===== src/rtl/router_pkg.sv =====
// rtl/router_pkg.sv - shared router constants and output-port state type
package router_pkg;

  localparam int PAYLOAD_W = 32;
  localparam int ADDR_W    = 4;
  localparam int NUM_PORTS = 8;

  // Idle levels of the active-low port pins
  localparam logic FRAME_IDLE = 1'b1;
  localparam logic VALID_IDLE = 1'b1;

  typedef enum logic [1:0] {
    IDLE  = 2'd0,
    SHIFT = 2'd1,
    GAP   = 2'd2
  } portout_state_t;

endpackage


===== src/rtl/portout_ser.sv =====
// rtl/portout_ser.sv - output-port serializer: holding register, shifter, framing FSM
module portout_ser
  import router_pkg::*;
#(
  parameter int WIDTH      = PAYLOAD_W,
  parameter int GAP_CYCLES = 1
) (
  input  logic             clock,
  input  logic             reset,
  input  logic [WIDTH-1:0] payload,
  input  logic             rdy,
  output logic             pop,
  output logic             dout,
  output logic             valido_n,
  output logic             frameo_n,
  output logic             busy
);

  localparam int            CW       = $clog2(WIDTH);
  localparam logic [CW-1:0] LAST_BIT = CW'(WIDTH - 1);
  localparam logic [3:0]    GAP_LAST = 4'(GAP_CYCLES > 0 ? GAP_CYCLES - 1 : 0);

  portout_state_t   state_q, state_d;
  logic [WIDTH-1:0] hold_q, hold_d;
  logic             hold_full_q, hold_full_d;
  logic [WIDTH-1:0] shreg_q, shreg_d;
  logic [CW-1:0]    cnt_q, cnt_d;
  logic [3:0]       gap_q, gap_d;
  logic             dout_q, dout_d;
  logic             valido_n_q, valido_n_d;
  logic             frameo_n_q, frameo_n_d;
  logic             load;

  always_comb begin
    state_d     = state_q;
    hold_d      = hold_q;
    hold_full_d = hold_full_q;
    shreg_d     = shreg_q;
    cnt_d       = cnt_q;
    gap_d       = gap_q;
    load        = 1'b0;
    // Pins fall back to idle unless a bit is scheduled for the next cycle
    dout_d      = 1'b0;
    valido_n_d  = VALID_IDLE;
    frameo_n_d  = FRAME_IDLE;

    case (state_q)
      IDLE: begin
        if (hold_full_q) load = 1'b1;
      end
      SHIFT: begin
        if (cnt_q == LAST_BIT) begin
          if (GAP_CYCLES > 0) begin
            state_d = GAP;
            gap_d   = 4'd0;
          end else if (hold_full_q) begin
            load = 1'b1;
          end else begin
            state_d = IDLE;
          end
        end else begin
          cnt_d      = cnt_q + CW'(1);
          shreg_d    = {1'b0, shreg_q[WIDTH-1:1]};
          dout_d     = shreg_q[0];
          valido_n_d = 1'b0;
          frameo_n_d = ((cnt_q + CW'(1)) == LAST_BIT);
        end
      end
      GAP: begin
        if (gap_q == GAP_LAST) begin
          if (hold_full_q) load = 1'b1;
          else             state_d = IDLE;
        end else begin
          gap_d = gap_q + 4'd1;
        end
      end
      default: state_d = IDLE;
    endcase

    // Bit 0 goes straight to the output flop; the shifter keeps the rest
    if (load) begin
      state_d     = SHIFT;
      shreg_d     = {1'b0, hold_q[WIDTH-1:1]};
      cnt_d       = '0;
      dout_d      = hold_q[0];
      valido_n_d  = 1'b0;
      frameo_n_d  = 1'b0;
      hold_full_d = 1'b0;
    end

    pop = rdy & ~reset & (~hold_full_q | load);
    if (pop) begin
      hold_d      = payload;
      hold_full_d = 1'b1;
    end
  end

  always_ff @(posedge clock) begin
    if (reset) begin
      state_q     <= IDLE;
      hold_q      <= '0;
      hold_full_q <= 1'b0;
      shreg_q     <= '0;
      cnt_q       <= '0;
      gap_q       <= 4'd0;
      dout_q      <= 1'b0;
      valido_n_q  <= VALID_IDLE;
      frameo_n_q  <= FRAME_IDLE;
    end else begin
      state_q     <= state_d;
      hold_q      <= hold_d;
      hold_full_q <= hold_full_d;
      shreg_q     <= shreg_d;
      cnt_q       <= cnt_d;
      gap_q       <= gap_d;
      dout_q      <= dout_d;
      valido_n_q  <= valido_n_d;
      frameo_n_q  <= frameo_n_d;
    end
  end

  assign dout     = dout_q;
  assign valido_n = valido_n_q;
  assign frameo_n = frameo_n_q;
  assign busy     = (state_q != IDLE) | hold_full_q;

endmodule

===== config.mk =====
export PLATFORM = asap7
export DESIGN_NAME = portout_ser
export DESIGN_NICKNAME = d
export VERILOG_FILES = /design/src/rtl/router_pkg.sv /design/src/rtl/portout_ser.sv
export SDC_FILE = /design/constraint.sdc
export NUM_CORES = 1
export LEC_CHECK = 0
export BUFFER_PORTS_ARGS = -buffer_cell BUFx3_ASAP7_75t_R
export CORE_UTILIZATION = 30
export CORNER = WC
export CTS_CLUSTER_SIZE = 24
export DETAILED_ROUTE_END_ITERATION = 6
export GPL_TIMING_DRIVEN = 0
export HOLD_SLACK_MARGIN = 12.0
export SKIP_LAST_GASP = 1
export SLEW_MARGIN = 20
export SYNTH_ARGS = -nofsm -noshare
export SYNTH_HDL_FRONTEND = slang
export SYNTH_SLANG_ARGS = --single-unit

===== constraint.sdc =====
# times in ps, capacitances in fF
create_clock -name clock -period 640 [get_ports clock]
set_clock_uncertainty 10 [all_clocks]
set_input_delay 32 -clock clock [delete_from_list [all_inputs] [get_ports clock]]
set_output_delay 32 -clock clock [all_outputs]
set_load 0.5 [all_outputs]

Yosys cells after proc, flatten, opt, wreduce, memory -nomap -nowiden
Index checks and enable logic that the tools add are counted.
- flip-flop bits (word level): 78
- bits in latches: 0
- RAM bits: 0
- memory bits (read-only): 0
- output and inout port bits: 5
- logic and storage cells: 70
- memories: 0
- add/subtract/negate cells: 2
- $mul: 0
- divide/modulo/power cells: 0
- magnitude comparators: 0
- equal/unequal tests: 13
- shift operators: 0
- mux-type cells: 25
- bitwise gates (word level): 8
- reduce and logical (&&, ||, !) cells: 12
- operators with widths (operator ; count):
    2-to-1 mux 31 bit ; 3
    2-to-1 mux 1 bit ; 14
    inequality test 2 bit (second input constant) ; 6
    equality test 5 bit (second input constant) ; 2
    inequality test 3 bit (second input constant) ; 3
    2-to-1 mux 4 bit ; 2
    one-hot mux 4 bit (2 select lines) ; 1
    AND reduction 4 bit ; 2
    nonzero test 2 bit ; 4
    2-to-1 mux 2 bit ; 3
    one-hot mux 2 bit (3 select lines) ; 1
    adder 5 x 1 -> 5 bit (second input constant) ; 1
    adder 4 x 1 -> 4 bit (second input constant) ; 1
    zero test 4 bit ; 1
    inverter 1 bit ; 4
    AND reduction 2 bit ; 2
    AND reduction 3 bit ; 1
    AND 1 bit ; 2
    equality test 2 x 1 -> 1 bit (second input constant) ; 1
    equality test 2 bit (second input constant) ; 1
    zero test 2 bit ; 1
    bitwise OR 1 bit ; 2
    one-hot mux 1 bit (2 select lines) ; 1
    OR reduction 2 bit ; 1

Longest topological paths before layout
- depth after elaboration: 6
- mapped depth: 8
- gate-level depth less buffers: 5

Worst setup path before layout
OpenSTA, ideal clock, no wires.
- kind: register to register
- start: register gap_q[1]
- end: register shreg_q[10]
- setup time: 28.3 ps
- data arrival time: 406.6 ps
- setup slack: 195.1 ps
- cell stages (with the launch flop): 9
- path buffers: 3
- cells stage by stage: DFFHQNx1 > AND4x1 > OA211x2 > BUFx6f > OR3x1 > BUFx6f > BUFx2 > NOR2x1 > OA21x2
- longest elaborated chain between the ends: 5
- ends and longest elaborated chain (element ; RTL line ; source):
    from (decl) ; portout_ser.sv:28 ; logic [3:0] gap_q, gap_d;
    from (signal assigned) ; portout_ser.sv:115 ; gap_q <= gap_d;
    zero test 4 bit (*) ; portout_ser.sv:70 ; if (gap_q == GAP_LAST) begin
    2-to-1 mux 1 bit (*) ; portout_ser.sv:70 ;
    one-hot mux 1 bit (2 select lines) (*) ; portout_ser.sv:47 ; case (state_q)
    inequality test 2 bit (no line) / nonzero test 2 bit (equally long branches) ; -- ;
    AND reduction 2 bit (no line) ; -- ;
    to (signal assigned) ; portout_ser.sv:113 ; shreg_q <= shreg_d;
    to (decl) ; portout_ser.sv:26 ; logic [WIDTH-1:0] shreg_q, shreg_d;
Every way passes the cells marked *; elsewhere a longest branch is shown, timed or not.
A chain may end at the register's enable or synchronous reset.

Worst setup path in the final report
- start: register gap_q[1]
- end: output pop
- longest elaborated chain between the ends: 5
- ends and longest elaborated chain (element ; RTL line ; source):
    zero test 4 bit ; portout_ser.sv:70 ;
    2-to-1 mux 1 bit ; portout_ser.sv:70 ;
    one-hot mux 1 bit (2 select lines) ; portout_ser.sv:47 ;
    bitwise OR 1 bit ; portout_ser.sv:91 ; pop = rdy & ~reset & (~hold_full_q | load);
    AND 1 bit ; portout_ser.sv:91 ;
    to (decl) ; portout_ser.sv:12 ; output logic pop,
No other way between the ends.

==> metrics.txt <==
DIE WIDTH=15.1 um; core area=169 um2; pin count of the biggest net entering global routing=14; worst path required time=598 ps; first-pass GRT wire length=1680 um; share of cells above drive strength 1=54.1%; RSZ-0062 raised after global routing=no; nets=579; crit path launch type=flop; share of synthesized registers carrying an async set or reset=0%; Initial Util=30.6%; endpoint type of the worst setup path=output port; M2 WL=434 um; GPL Wtd Cong=0.497; H-tree depth=3; Synth Instances=393; CTS tree=built; synthesized flop and latch total=78; TritonCTS buffer count=9; Final Non-Filler Cells=645; vias in the first global route=3,834; top post-synthesis cells by area=DFFHQNx1 44%, OA21x2 13%, OAI21x1 8.3%; synth cell count leaders=78 x DFFHQNx1, 64 x OA21x2, 44 x INVx1; die height=15.1 um; Mapped Avg Cell Area=0.132 um2; dpl cells=527; # rows=48; DRT Pass-1 Iters=3; residual antenna-violating net count after detailed routing=0; clock latency on the worst-skew pair=95 ps; ys flop type=DFFHQNx1; count leader, synth=DFFHQNx1; area leader, netlist=DFFHQNx1; Final min period=580 ps; Setup TNS=0 ps; I/O pin total=40; Hold Vio Cnt, Final=0; Worst IR Drop VDD=0.947 mV; leakage=847 nW; Finished Cell Area=67.1 um2; number of max-cap violations=0; Via density=5.74; routed len/inst=1.56 um; Max Freq=1.73 GHz; Critical Path AT=538 ps; CTS resizes=0; YS warnings=1; Yosys top cell area share=43.9%; Tightest Pin Transition=94.7 ps; clk buf depth=2; # DRC=0; sequential share of the synthesized area=43.9%; Synthesized Nets=428; Cell Area, Synth=51.8 um2; M3 WL=478 um; period utilization=90.6%; M4 routed WL=56 um; DRT Wirelength=1010 um; power per cell area=4220 nW/um2; ant diodes=0; setup violators final=0; I/O Buffers=38; Clock transition at path regs=38 ps; area post-placement=57.9 um2; First DRT Iteration DRCs=61; grt ovf=0; HPWL after detailed placement=680 um; Hold-fix buffers, CTS=102; status=finished clean; Die ar.=229 um2; critical path class=reg -> out; max-slew violations=0; routed via count=3,702; root buf cell=BUFx4; unique cell type count in the Yosys netlist=25; gr usage total=5.73%; relative slew slack=70.4%; synthesis-to-layout area growth=29.6%; HP Class=in -> reg; Setup Fix Bufs, Post-CTS=0; Clock Sinks=78; Max FO, Critical Path=10
## cells by family (layout without fill, tap and decap cells)
| kind of cell | Yosys count | count (layout) | share of synthesized area [%] |
|---|---|---|---|
| XOR/XNOR | 1 | 1 | 0.310 |
| flip-flops | 78 | 78 | 43.9 |
| buffers and inverters | 78 | 234 | 9.17 |
| AND/OR/NAND/NOR | 91 | 91 | 15.7 |
| AO/OA/AOI/OAI | 145 | 145 | 30.9 |
## final timing paths
path	from	to	slack, ps	cells past startpoint
worst min register to register	cnt_q[4]$_SDFFE_PP0P_	cnt_q[4]$_SDFFE_PP0P_	89	1
worst min-delay path	payload[3]	hold_q[3]$_SDFFE_PP0P_	34	5
worst max register to register	gap_q[1]$_SDFFE_PP0P_	hold_q[5]$_SDFFE_PP0P_	148	9
worst max-delay path	gap_q[1]$_SDFFE_PP0P_	pop	60	8
## metal layers
metal / track usage, % / vias up / share of wire (%)
M1: - / 1611 / -
M2: 12.6 / 1953 / 43
M3: 11.2 / 103 / 47
M4: 1.98 / 35 / 5.6
M5: 2.25 / 0 / 3.8
M6: 0 / 0 / 0
M7: 0 / - / 0
## area by class of cell
type | instances | area (um2)
Inverter | 44 | 1.92
Sequential cell | 78 | 22.7
Multi-Input combinational cell | 237 | 24.3
Timing Repair Buffer | 140 | 10.8
Clock inverter | 4 | 0.321
Clock buffer | 12 | 1.44
Buffer | 34 | 2.83
Fill cell | 874 | 102
Tap cell | 96 | 2.80
## stage by stage
step	power (W)	hold slack, ps	setup WS, ps	util (%)
4_1_cts	0.000285	31.7	63.4	39.6
2_1_floorplan	0.000190	39.1	195	-
3_5_place_dp	0.000201	62.6	170	34.2
3_3_place_gp	0.000201	62.4	173	34.2
5_1_grt	0.000292	25.6	41.2	39.6
6_report	0.000284	34.0	60.4	39.6
## power by group
group	switching [W]	internal [W]	total [W]	leakage, nW
clock	0.0000412	0.0000346	0.0000758	30.2
combinational	0.0000297	0.0000394	0.0000697	602
sequential	0.00000842	0.000129	0.000138	215
total	0.0000793	0.000203	0.000284	847
## state kept, by name (all words and copies together) (netlist names)
signal,flops
state_q,2
cnt_q,5
dout,1
valido_n,1
gap_q,4
shreg_q,31
hold_q,32
hold_full_q,1
frameo_n,1
## critical path, cell delays in order, from the launching register on
cell      delay, ps
DFFHQNx1        114
AND4x1           46
OA211x2          51
BUFx6f           34
OAI21x1          22
BUFx3            54
BUFx2            64
INVx1            25
BUFx3            30
## layout by cell type, fill, tap and decap left out, types with 5 or more instances in the layout
cell type / synthesis / layout
BUFx4: 0 / 9
NOR2x1: 34 / 34
DFFHQNx1: 78 / 78
OA211x2: 33 / 33
BUFx3: 5 / 43
NAND2x1: 32 / 32
INVx1: 44 / 44
OA21x2: 64 / 64
AND3x1: 5 / 5
OAI21x1: 37 / 37
OR3x1: 7 / 7
BUFx2: 24 / 126
Power figures use the tool's default switching activity.
